### src/rtl/merger_lane_feeder_if.sv
// Handshake and bus bundle between the per-lane upstream sources, the lane feeder and the merger.
// The master modport is the feeder's view; the slave modport is the environment's view.
interface merger_lane_feeder_if #(
  parameter int COORD_BITS = 8,
  parameter int RADIX      = 4
);
  logic                        start;
  logic [RADIX-1:0]            in_valid;
  logic [RADIX-1:0]            in_ready;
  logic [RADIX*COORD_BITS-1:0] in_coord;
  logic [RADIX*COORD_BITS-1:0] coord_out;
  logic                        selected;
  logic [RADIX-1:0]            fetch_next;
  logic                        stall;
  logic [RADIX-1:0]            lane_done;
  logic                        done;
  logic                        err;

  modport master (
    input  start, in_valid, in_coord, fetch_next,
    output in_ready, coord_out, selected, stall, lane_done, done, err
  );

  modport slave (
    output start, in_valid, in_coord, fetch_next,
    input  in_ready, coord_out, selected, stall, lane_done, done, err
  );
endinterface

### src/rtl/merger_lane_feeder.sv
// Leaf-side feeder for the radix-R coordinate merger: per-lane FIFOs, head presentation, issue/pop pacing.
// Optional protocol checking on fetch_next is built when MERGER_FEEDER_ERR_EN is defined.
module merger_lane_feeder #(
  parameter int COORD_BITS = 8,
  parameter int RADIX      = 4,
  parameter int DEPTH      = 4
) (
  input  logic                 clock,
  input  logic                 reset,
  merger_lane_feeder_if.master bus
);
  localparam int PTR_W = $clog2(DEPTH);
  localparam int CNT_W = PTR_W + 1;
  localparam logic [COORD_BITS-1:0] SENTINEL = '1;

  localparam logic [1:0] IDLE  = 2'd0;
  localparam logic [1:0] ISSUE = 2'd1;
  localparam logic [1:0] WAIT  = 2'd2;
  localparam logic [1:0] DONE  = 2'd3;

  logic [1:0]            state, stateNext;
  logic [COORD_BITS-1:0] fifoMem [RADIX][DEPTH];
  logic [PTR_W-1:0]      rdPtr   [RADIX];
  logic [PTR_W-1:0]      wrPtr   [RADIX];
  logic [CNT_W-1:0]      count   [RADIX];
  logic [RADIX-1:0]      lastSeen, laneEmpty, laneFull, laneDone;
  logic [RADIX-1:0]      pushEn, markEn, popEn;
  logic                  fetchOneHot, allDone, stallNow, issueNow;

  assign fetchOneHot = (bus.fetch_next != '0) &&
                       ((bus.fetch_next & (bus.fetch_next - RADIX'(1))) == '0);

  // in_ready depends only on registered state, so a pop in the same cycle cannot open a full lane
  always_comb begin
    laneEmpty     = '0;
    laneFull      = '0;
    laneDone      = '0;
    pushEn        = '0;
    markEn        = '0;
    popEn         = '0;
    bus.coord_out = '1;
    for (int i = 0; i < RADIX; i++) begin
      laneEmpty[i] = (count[i] == '0);
      laneFull[i]  = (count[i] == CNT_W'(DEPTH));
      laneDone[i]  = lastSeen[i] & laneEmpty[i];
      markEn[i]    = bus.in_valid[i] & ~lastSeen[i] & ~laneFull[i] &
                     (bus.in_coord[i*COORD_BITS +: COORD_BITS] == SENTINEL);
      pushEn[i]    = bus.in_valid[i] & ~lastSeen[i] & ~laneFull[i] &
                     (bus.in_coord[i*COORD_BITS +: COORD_BITS] != SENTINEL);
      popEn[i]     = (state == WAIT) & fetchOneHot & bus.fetch_next[i] & ~laneEmpty[i];
      if (!laneEmpty[i]) begin
        bus.coord_out[i*COORD_BITS +: COORD_BITS] = fifoMem[i][rdPtr[i]];
      end
    end
  end

  assign allDone       = &laneDone;
  assign stallNow      = (state == ISSUE) && (|(laneEmpty & ~lastSeen));
  assign issueNow      = (state == ISSUE) && !allDone && !stallNow;
  assign bus.in_ready  = ~lastSeen & ~laneFull;
  assign bus.stall     = stallNow;
  assign bus.selected  = issueNow;
  assign bus.lane_done = laneDone;
  assign bus.done      = (state == DONE);

  // Issue and wait alternate so a head is never reselected before the merger's pop lands
  always_comb begin
    stateNext = state;
    case (state)
      IDLE:    if (bus.start) stateNext = ISSUE;
      ISSUE:   if (allDone) stateNext = DONE;
               else if (!stallNow) stateNext = WAIT;
      WAIT:    stateNext = ISSUE;
      DONE:    if (bus.start) stateNext = ISSUE;
      default: stateNext = IDLE;
    endcase
  end

  always_ff @(posedge clock) begin
    if (reset) begin
      state    <= IDLE;
      lastSeen <= '0;
      for (int i = 0; i < RADIX; i++) begin
        rdPtr[i] <= '0;
        wrPtr[i] <= '0;
        count[i] <= '0;
      end
    end else begin
      state <= stateNext;
      if (state == DONE && bus.start) begin
        lastSeen <= '0;
      end else begin
        lastSeen <= lastSeen | markEn;
      end
      for (int i = 0; i < RADIX; i++) begin
        if (pushEn[i]) wrPtr[i] <= wrPtr[i] + PTR_W'(1);
        if (popEn[i])  rdPtr[i] <= rdPtr[i] + PTR_W'(1);
        case ({pushEn[i], popEn[i]})
          2'b10:   count[i] <= count[i] + CNT_W'(1);
          2'b01:   count[i] <= count[i] - CNT_W'(1);
          default: count[i] <= count[i];
        endcase
      end
    end
  end

  // Storage has no reset; stale entries are unreachable once counts and pointers clear
  always_ff @(posedge clock) begin
    for (int i = 0; i < RADIX; i++) begin
      if (pushEn[i]) fifoMem[i][wrPtr[i]] <= bus.in_coord[i*COORD_BITS +: COORD_BITS];
    end
  end

`ifdef MERGER_FEEDER_ERR_EN
  logic errReg, errEvent;

  always_comb begin
    errEvent = 1'b0;
    if (state != WAIT) begin
      errEvent = (bus.fetch_next != '0);
    end else begin
      errEvent = !fetchOneHot || ((bus.fetch_next & ~laneEmpty) == '0);
    end
  end

  always_ff @(posedge clock) begin
    if (reset) begin
      errReg <= 1'b0;
    end else if (errEvent) begin
      errReg <= 1'b1;
    end
  end

  assign bus.err = errReg;
`else
  assign bus.err = 1'b0;
`endif
endmodule

### src/flat_wrapper.sv
// flat-port wrapper written by rule: the top's interface ports become plain ports
module merger_lane_feeder_flat 
#(
  parameter int COORD_BITS = 8,
  parameter int RADIX      = 4,
  parameter int DEPTH      = 4
)
  (clock, reset, bus_start, bus_in_valid, bus_in_coord, bus_fetch_next, bus_in_ready, bus_coord_out, bus_selected, bus_stall, bus_lane_done, bus_done, bus_err);
  merger_lane_feeder_if #(.COORD_BITS(COORD_BITS), .RADIX(RADIX)) bus_i ();
  input  logic clock;
  input  logic reset;
  input wire logic [$bits(bus_i.start)-1:0] bus_start;
  input wire logic [$bits(bus_i.in_valid)-1:0] bus_in_valid;
  input wire logic [$bits(bus_i.in_coord)-1:0] bus_in_coord;
  input wire logic [$bits(bus_i.fetch_next)-1:0] bus_fetch_next;
  output wire logic [$bits(bus_i.in_ready)-1:0] bus_in_ready;
  output wire logic [$bits(bus_i.coord_out)-1:0] bus_coord_out;
  output wire logic [$bits(bus_i.selected)-1:0] bus_selected;
  output wire logic [$bits(bus_i.stall)-1:0] bus_stall;
  output wire logic [$bits(bus_i.lane_done)-1:0] bus_lane_done;
  output wire logic [$bits(bus_i.done)-1:0] bus_done;
  output wire logic [$bits(bus_i.err)-1:0] bus_err;
  assign bus_i.start = bus_start;
  assign bus_i.in_valid = bus_in_valid;
  assign bus_i.in_coord = bus_in_coord;
  assign bus_i.fetch_next = bus_fetch_next;
  assign bus_in_ready = bus_i.in_ready;
  assign bus_coord_out = bus_i.coord_out;
  assign bus_selected = bus_i.selected;
  assign bus_stall = bus_i.stall;
  assign bus_lane_done = bus_i.lane_done;
  assign bus_done = bus_i.done;
  assign bus_err = bus_i.err;
  merger_lane_feeder #(.COORD_BITS(COORD_BITS), .RADIX(RADIX), .DEPTH(DEPTH)) u_core (.clock(clock), .reset(reset), .bus(bus_i));
endmodule
### config.mk
export PLATFORM = ihp-sg13g2
export DESIGN_NAME = merger_lane_feeder_flat
export DESIGN_NICKNAME = d
export VERILOG_FILES = /design/src/rtl/merger_lane_feeder_if.sv /design/src/rtl/merger_lane_feeder.sv /design/src/flat_wrapper.sv
export SDC_FILE = /design/constraint.sdc
export NUM_CORES = 1
export LEC_CHECK = 0
export ABC_AREA = 1
export BUFFER_PORTS_ARGS = -buffer_cell sg13g2_buf_2
export CAP_MARGIN = 25
export CELL_PAD_IN_SITES_DETAIL_PLACEMENT = 2
export CELL_PAD_IN_SITES_GLOBAL_PLACEMENT = 2
export CORE_MARGIN = 25
export CORE_UTILIZATION = 25
export DETAILED_ROUTE_END_ITERATION = 7
export GPL_ROUTABILITY_DRIVEN = 0
export PLACE_DENSITY_LB_ADDON = 0.05
export RECOVER_POWER = 25
export SLEW_MARGIN = 20
export SYNTH_ARGS = -nofsm -noshare
export SYNTH_HDL_FRONTEND = slang
export SYNTH_SLANG_ARGS = --single-unit
### constraint.sdc
create_clock -name clock -period 1.3 [get_ports clock]
set_clock_uncertainty 0.2 [all_clocks]
set_input_delay 0.195 -clock clock [delete_from_list [all_inputs] [get_ports clock]]
set_output_delay 0.195 -clock clock [all_outputs]
set_load 0.05 [all_outputs]
==> results.cfg, run 1 <==
[route]
wl_metal4_um = 58
highest_layer = Metal4
drtIter0Drc = 293
wl_metal2_mm = 21.9
vias = 7723
drt-vias-per-instance = 4.93
drt_pass1_iterations = 4
antenna_left = 0
wire_per_inst_um = 24.4
wl_metal3_mm = 16.2
wirelength_mm = 38.2
drc_errors = 0

[final_layout]
syn_to_final_growth_pct = 57.9
final_common_cell = o21ai_1
fin_nets = 1609
post-route-util = 0.401
final_cell_mix = 202 x o21ai_1, 162 x tiehi, 145 x dfrbpq_1, 143 x nand2_1, 142 x buf_8
antenna_cells = 0
fillCellCount = 3987
post_route_cells_drive_above_1_share = 0.305
final_cell_area_sq_um = 23700

[pwr]
leakagePower_nw = 2360
p_per_area_nw_per_um2 = 715
seqPwrFrac = 0.515
power.internal_mw = 13.3
swShare = 0.214
p_sw_mw = 3.63
power_frac_comb = 0.166
ir_worst_vdd_uv = 9260
pwr-share-clk = 0.320

[floorplanning]
core_area_sq_um = 59100
nWellTaps = 0
ios = 87
fp.dieArea_sq_um = 86900
start_util = 0.254
rows = 64
die_w_um = 295
dieHeight_um = 295

[clocking]
cts_tree = built
numCtsBuffers = 49
path_clk_slew_ns = 0.03
clk_latency_ns = 0.38
clk_path_buf_depth = 3
ctsHoldBuffers = 36
h-tree-depth = 5
clock_sinks = 162
cts_root_buf = buf_8

[global_routing]
antenna_found_initial = 0
grt_usage = 0.0577
grt_pass1_vias = 8707
grt_pass1_wl_mm = 57.7
grt_overflow = 0
grt_max_degree = 17

[critical_path]
critPathKind = flip-flop to primary output
crit_top_cell = nor2_2
start_kind = flip-flop
end_kind = primary output
critPathMaxFanout = 2
crit_arrival_ns = 1.28
slowest_stage = dfrbpq_1
cp.required_ns = 0.90
crit_path_cell_trace = nor2_2, buf_2, nand2_2, buf_2, nor2_2, nand4_1, nand2_1, nor2_2, buf_8
slowest_delay_ns = 0.18

[synthesis]
ys_seq_elements = 162
synthTopCellsByArea = dfrbpq_1 53%, o21ai_1 12%, nand2_1 9.1%, inv_1 5.3%, a21oi_1 4.7%
synth.avg_cell_area_sq_um = 14.8
synth_top_area_cell = dfrbpq_1
synthFlopType = dfrbpq_1
syn_area_sq_um = 15000
synth_top_area_frac = 0.529
yosysUniqueCellTypes = 29
yosysSeqAreaShare = 0.529
syn_inst = 1012
yosys_warnings = 1

[run]
maxCapViolCount = 0

[worst_hold_path]
hp-class = input port to flip-flop

[sta]
final.period_utilization = 1.29
hold_viol_final = 1
setup-violations-final = 183
drv_fanout = 1
hold_slack_ns = -0.0251
timing.final.ws_setup_ns = -0.380
slew_viol_final = 0
period_minus_slack_ns = 1.68
slew_headroom = 0.854
max_freq_mhz = 595
worst-slew-pin-transition_ns = 0.365
rsz0062_at_grt = true

[run_status]
violations = negative hold slack, max-fanout violations, negative setup slack
status = finished, violations left

[placed_design]
place_hpwl_mm = 27.7
place_area_sq_um = 18700
portBuffers = 85
## critical path: cells and delay by family (launching register included)
kind / cells / cell delay, ns
flip-flops: 1 / 0.18
buffers and inverters: 3 / 0.27
AND/OR/NAND/NOR: 6 / 0.46
## registers in the layout (all words and copies together) (netlist names)
signal / cells
u_core.lastSeen: 4
u_core.fifoMem: 128
u_core.rdPtr: 8
u_core.state: 2
u_core.wrPtr: 8
u_core.count: 12
## layout make-up
class	count	area (sq um)	share of cell area
sequential	162	7970	0.337
multi-input combinational	638	6160	0.260
timing repair buffer	392	5850	0.247
clock buffer	50	1510	0.0638
tie	163	1180	0.0500
inverter	160	989	0.0418
clock inverter	2	10.9	0.000460
## synth_stat cells, types with 11 or more instances
| master | n |
|---|---|
| nor2_1 | 38 |
| a21oi_1 | 78 |
| inv_2 | 11 |
| buf_1 | 23 |
| inv_1 | 146 |
| nand2_2 | 18 |
| nor3_1 | 15 |
| o21ai_1 | 202 |
| nor2_2 | 14 |
| a21o_1 | 33 |
| nand2_1 | 188 |
| buf_2 | 14 |
| dfrbpq_1 | 162 |
| nand3_1 | 24 |
## power groups by stage
stage / clock network (mW) / logic, mW / registers [mW]
2_1_floorplan: 0 / 1.47 / 8.60
3_3_place_gp: 0 / 2.14 / 8.70
3_5_place_dp: 0 / 2.19 / 8.71
4_1_cts: 5.54 / 2.65 / 8.69
5_1_grt: 5.79 / 3.11 / 8.82
6_report: 5.42 / 2.81 / 8.71
## through the flow
step	setup slack, ns	hold WS, ns	setup TNS (ns)	total power [mW]	std cells
2_1_floorplan	-0.0230	0.0667	-0.0408	10.1	1173
3_3_place_gp	-0.194	0.0762	-18.12	10.8	1421
3_5_place_dp	-0.225	0.0810	-22.46	10.9	1421
4_1_cts	-0.440	-0.0454	-22.34	16.9	1539
5_1_grt	-0.502	-0.0173	-46.97	17.7	1567
6_report	-0.380	-0.0251	-26.30	16.9	1567
## final timing paths
path	from	to	slack [ns]	cells past startpoint
max	u_core.count[3][0]	bus_selected	-0.38	9
min	bus_in_valid[1]	u_core.lastSeen[1]	-0.03	5
max reg2reg	u_core.count[3][0]	u_core.fifoMem[3][29]	-0.26	13
min reg2reg	u_core.fifoMem[2][25]	u_core.fifoMem[2][25]	0.09	2
## cells by family (layout without fill, tap and decap cells)
family,count (synthesis),after routing,synth area share
mux,1,1,0.00121
flops,162,162,0.529
other cells,2,163,0.000968
xor+xnor,6,6,0.00581
compound gates,315,315,0.199
buf+inv,210,604,0.0945
simple gates,316,316,0.169
## routing by layer
metal   up-vias  track usage
Metal1     4348            -
Metal2     3353        0.142
Metal3       22       0.0936
Metal4        0            0
Metal5        -            0
## timing repair
action,in CTS,in global routing
pin swaps,48,60
endpoints found under the setup margin,159,199
resized for setup,226,176
gates cloned,0,0
setup buffers,36,52
endpoints found under the hold margin,142,1
Power figures use the tool's default switching activity.
==> inputs of run 2 (changes only) <==
MAX_ROUTING_LAYER = Metal4   (was unset)
==> results.cfg, run 2 (same netlist as run 1, synthesis figures left out) <==
[run_status]
status = finished, violations left
violations = negative hold slack, max-fanout violations, negative setup slack

[floorplanning]
nWellTaps = 0
fp.dieArea_sq_um = 86900
dieHeight_um = 295
ios = 87
die_w_um = 295
start_util = 0.254
core_area_sq_um = 59100
rows = 64

[sta]
slew_viol_final = 0
hold_slack_ns = -0.0255
worst-slew-pin-transition_ns = 0.364
max_freq_mhz = 596
setup-violations-final = 182
hold_viol_final = 1
period_minus_slack_ns = 1.68
drv_fanout = 1
final.period_utilization = 1.29
slew_headroom = 0.855
rsz0062_at_grt = true
timing.final.ws_setup_ns = -0.379

[clocking]
clock_sinks = 162
clk_latency_ns = 0.38
clk_path_buf_depth = 3
cts_tree = built
ctsHoldBuffers = 36
numCtsBuffers = 49
path_clk_slew_ns = 0.03
h-tree-depth = 5
cts_root_buf = buf_8

[critical_path]
slowest_delay_ns = 0.18
critPathMaxFanout = 2
end_kind = primary output
crit_path_cell_trace = nor2_2, buf_2, nand2_2, buf_2, nor2_2, nand4_1, nand2_1, nor2_2, buf_8
crit_arrival_ns = 1.28
cp.required_ns = 0.90
crit_top_cell = nor2_2
cpLargestDelayFamily = simple AND/OR/NAND/NOR gates
crit_buf_inv = 3
critPathKind = flip-flop to primary output
slowest_stage = dfrbpq_1
start_kind = flip-flop

[route]
wirelength_mm = 38.2
drc_errors = 0
drt-vias-per-instance = 4.93
antenna_left = 0
wire_per_inst_um = 24.3
drtIter0Drc = 291
vias = 7723
drt_pass1_iterations = 4

[global_routing]
use_metal3 = 0.0936
grt_max_degree = 17
metal4_usage = 0
busiest_layer = Metal2
antenna_found_initial = 0
metal2_usage = 0.142
grt_overflow = 0
grt_pass1_wl_mm = 57.8
grt_usage = 0.0798
grt_pass1_vias = 8766

[final_layout]
syn_to_final_growth_pct = 57.8
post_route_cells_drive_above_1_share = 0.304
fillCellCount = 3988
multi_input_area_sq_um = 6160
final_common_cell = o21ai_1
post-route-util = 0.400
antenna_cells = 0
largest_reg_flops = 128
final_cell_mix = 202 x o21ai_1, 162 x tiehi, 145 x dfrbpq_1, 144 x nand2_1, 141 x buf_8
fin_nets = 1610
seq_area_sq_um = 7970

[placed_design]
portBuffers = 85
place_hpwl_mm = 27.7
preCtsSetupSlack_ns = -0.225

[pwr]
ir_worst_vdd_uv = 9260
leakagePower_nw = 2360
total_power_mw = 16.9
p_per_area_nw_per_um2 = 715

[worst_hold_path]
hp-class = input port to flip-flop

[run]
maxCapViolCount = 0
==> run 2: changes by cell type in the layout (fill, tap and decap cells not counted) <==
cell	change
buf_1	+2
buf_8	-1
nand2_1	+1
nand2_2	-1
==> run 2: through the flow <==
step	hold slack, ns	instance area [sq um]	TNS, ns	instances
finish	-0.0255	23700	-26.15	1568
floorplan	0.0667	16200	-0.0408	1173
global placement	0.0762	18700	-18.12	1421
CTS	-0.0454	22500	-22.34	1539
detailed placement	0.0810	18700	-22.46	1421
global route	-0.0172	23700	-46.64	1568
==> run 2: worst paths after layout <==
check	slack, ns	endpoint	cells after the start	from
worst min register to register	0.09	u_core.fifoMem[2][25]	2	u_core.fifoMem[2][25]
worst max-delay path	-0.38	bus_selected	9	u_core.count[3][0]
worst max register to register	-0.26	u_core.fifoMem[3][29]	13	u_core.count[3][0]
worst min-delay path	-0.03	u_core.lastSeen[1]	5	bus_in_valid[1]
==> run 2: layout make-up <==
class                      count  area share
sequential                   162       0.337
multi-input combinational    638       0.260
timing repair buffer         393       0.247
clock buffer                  50      0.0639
tie                          163      0.0500
inverter                     160      0.0418
clock inverter                 2    0.000460
==> run 2: repair_timing <==
action / in CTS / in global routing
setup endpoints to repair: 159 / 199
pin swaps: 48 / 58
setup buffers: 36 / 52
resized for setup: 226 / 173
hold endpoints to repair: 142 / 1
==> run 2: worst reg2reg max path, stage delays in order, from the launching register on <==
cell and delay, ns:
dfrbpq_1 0.19, nor2_2 0.04, buf_2 0.07, a21o_1 0.12, buf_1 0.08, nor2b_2 0.08
nand2_2 0.08, buf_8 0.09, inv_8 0.03, buf_1 0.07, nand3_1 0.10, buf_4 0.12
buf_8 0.09, o21ai_1 0.08
==> run 2: where the power goes <==
group	switching, mW	internal, mW
Sequential	0.428	8.29
Combinational	1.45	1.35
Clock	1.74	3.67
Total	3.63	13.3
==> run 2: routing by layer <==
metal	up-vias	wire length, um	share of wire
Metal4	0	62	0.0016
Metal2	3358	21800	0.57
Metal1	4351	-	-
Metal3	14	16300	0.43
Metal5	-	0	0
==> inputs of run 3 (changes only) <==
RECOVER_POWER = 100   (was 25)
==> results.cfg, run 3 (same netlist as run 1, synthesis figures left out) <==
[clocking]
h-tree-depth = 5
clk_path_buf_depth = 3
clk_latency_ns = 0.38
cts_tree = built
ctsHoldBuffers = 36
clock_sinks = 162
numCtsBuffers = 49
path_clk_slew_ns = 0.03
cts_root_buf = buf_8

[final_layout]
fin_cells = 1568
final_cell_mix = 202 x o21ai_1, 162 x tiehi, 145 x dfrbpq_1, 144 x nand2_1, 141 x buf_8
fillCellCount = 3989
antenna_cells = 0
largest_reg_flops = 128
syn_to_final_growth_pct = 57.8
final_common_cell = o21ai_1
post_route_cells_drive_above_1_share = 0.302
fin_nets = 1610

[sta]
timing.final.ws_setup_ns = -0.380
max_freq_mhz = 595
setup-violations-final = 182
finalSetupTns_ns = -26.41
hold_viol_final = 1
slew_headroom = 0.855
drv_fanout = 1
slew_viol_final = 0
period_minus_slack_ns = 1.68
hold_slack_ns = -0.0249
final.period_utilization = 1.29
worst-slew-pin-transition_ns = 0.364
rsz0062_at_grt = true

[worst_hold_path]
hp-class = input port to flip-flop
min_to = u_core.lastSeen[1]
hold_start = bus_in_valid[1]
worstHoldPathCells = 5

[route]
wl_metal4_um = 99
drtIter0Drc = 293
drt-vias-per-instance = 4.94
wl_metal2_mm = 21.8
wire_per_inst_um = 24.4
wirelength_mm = 38.2
vias = 7746
drt_pass1_iterations = 4
wl_metal3_mm = 16.3
drc_errors = 0
antenna_left = 0

[critical_path]
r2r_start = u_core.count[3][0]
end_kind = primary output
cp.required_ns = 0.90
r2r_cells = 13
r2r_end = u_core.fifoMem[3][29]
critPathMaxFanout = 2
start_kind = flip-flop
crit_arrival_ns = 1.28
critPathKind = flip-flop to primary output
reg2reg_slack_ns = -0.26

[pwr]
leakagePower_nw = 2360
total_power_mw = 16.9
ir_worst_vdd_uv = 9250
p_per_area_nw_per_um2 = 715

[floorplanning]
nWellTaps = 0
start_util = 0.254
ios = 87
core_area_sq_um = 59100
fp.dieArea_sq_um = 86900
rows = 64
dieHeight_um = 295
die_w_um = 295

[global_routing]
antenna_found_initial = 0
grt_pass1_vias = 8766
grt_overflow = 0
grt_max_degree = 17
grt_usage = 0.0798
grt_pass1_wl_mm = 57.8

[placed_design]
portBuffers = 85
dpl.cell_count = 1421
place_hpwl_mm = 27.7

[run_status]
violations = negative hold slack, max-fanout violations, negative setup slack
status = finished, violations left

[run]
maxCapViolCount = 0
==> run 3: worst max path at each step <==
stage / startpoint / to
2_1_floorplan: u_core.count[2][0] / bus_selected
3_3_place_gp: bus_in_coord[7] / u_core.fifoMem[0][7]
3_5_place_dp: bus_in_coord[17] / u_core.fifoMem[2][10]
4_1_cts: u_core.count[3][1] / bus_selected
5_1_grt: u_core.count[3][0] / bus_selected
6_report: u_core.count[3][0] / bus_selected
==> run 3: where the power goes <==
part           total, mW  switching, mW  internal [mW]
clock network       5.41           1.74           3.67
logic               2.80           1.45           1.35
registers           8.71          0.428           8.29
==> run 3: layout make-up <==
class	instances	area (sq um)	share of cell area
Sequential cell	162	7970	0.337
Inverter	160	983	0.0416
Timing Repair Buffer	393	5840	0.247
Clock inverter	2	10.9	0.000460
Tie cell	163	1180	0.0500
Clock buffer	50	1510	0.0639
Multi-Input combinational cell	638	6160	0.260
==> run 3: through the flow <==
step / cell area (sq um) / utilization / worst slack (ns)
after floorplan: 16200 / - / -0.0230
after global placement: 18700 / 0.316 / -0.194
after detailed placement: 18700 / 0.316 / -0.225
after CTS: 22500 / 0.380 / -0.440
after global routing: 23700 / 0.400 / -0.503
final: 23700 / 0.400 / -0.380
==> run 3: critical path, cell delays in order (launching register included) <==
cell	delay, ns
dfrbpq_1	0.18
nor2_2	0.07
buf_2	0.09
nand2_2	0.05
buf_2	0.09
nor2_2	0.07
nand4_1	0.13
nand2_1	0.08
nor2_2	0.06
buf_8	0.09
==> run 3: per-layer routing <==
layer | global-route usage | vias up | share of wire
Metal3 | 0.0936 | 19 | 0.43
Metal2 | 0.142 | 3371 | 0.57
Metal1 | - | 4356 | -
Metal4 | 0 | 0 | 0.0026
Metal5 | - | - | 0
==> run 3: timing repair <==
item,4_1_cts,5_1_grt
setup endpoints to repair,159,199
setup buffers,36,52
pin swaps,48,58
hold endpoints to repair,142,1
gates resized for setup,226,173
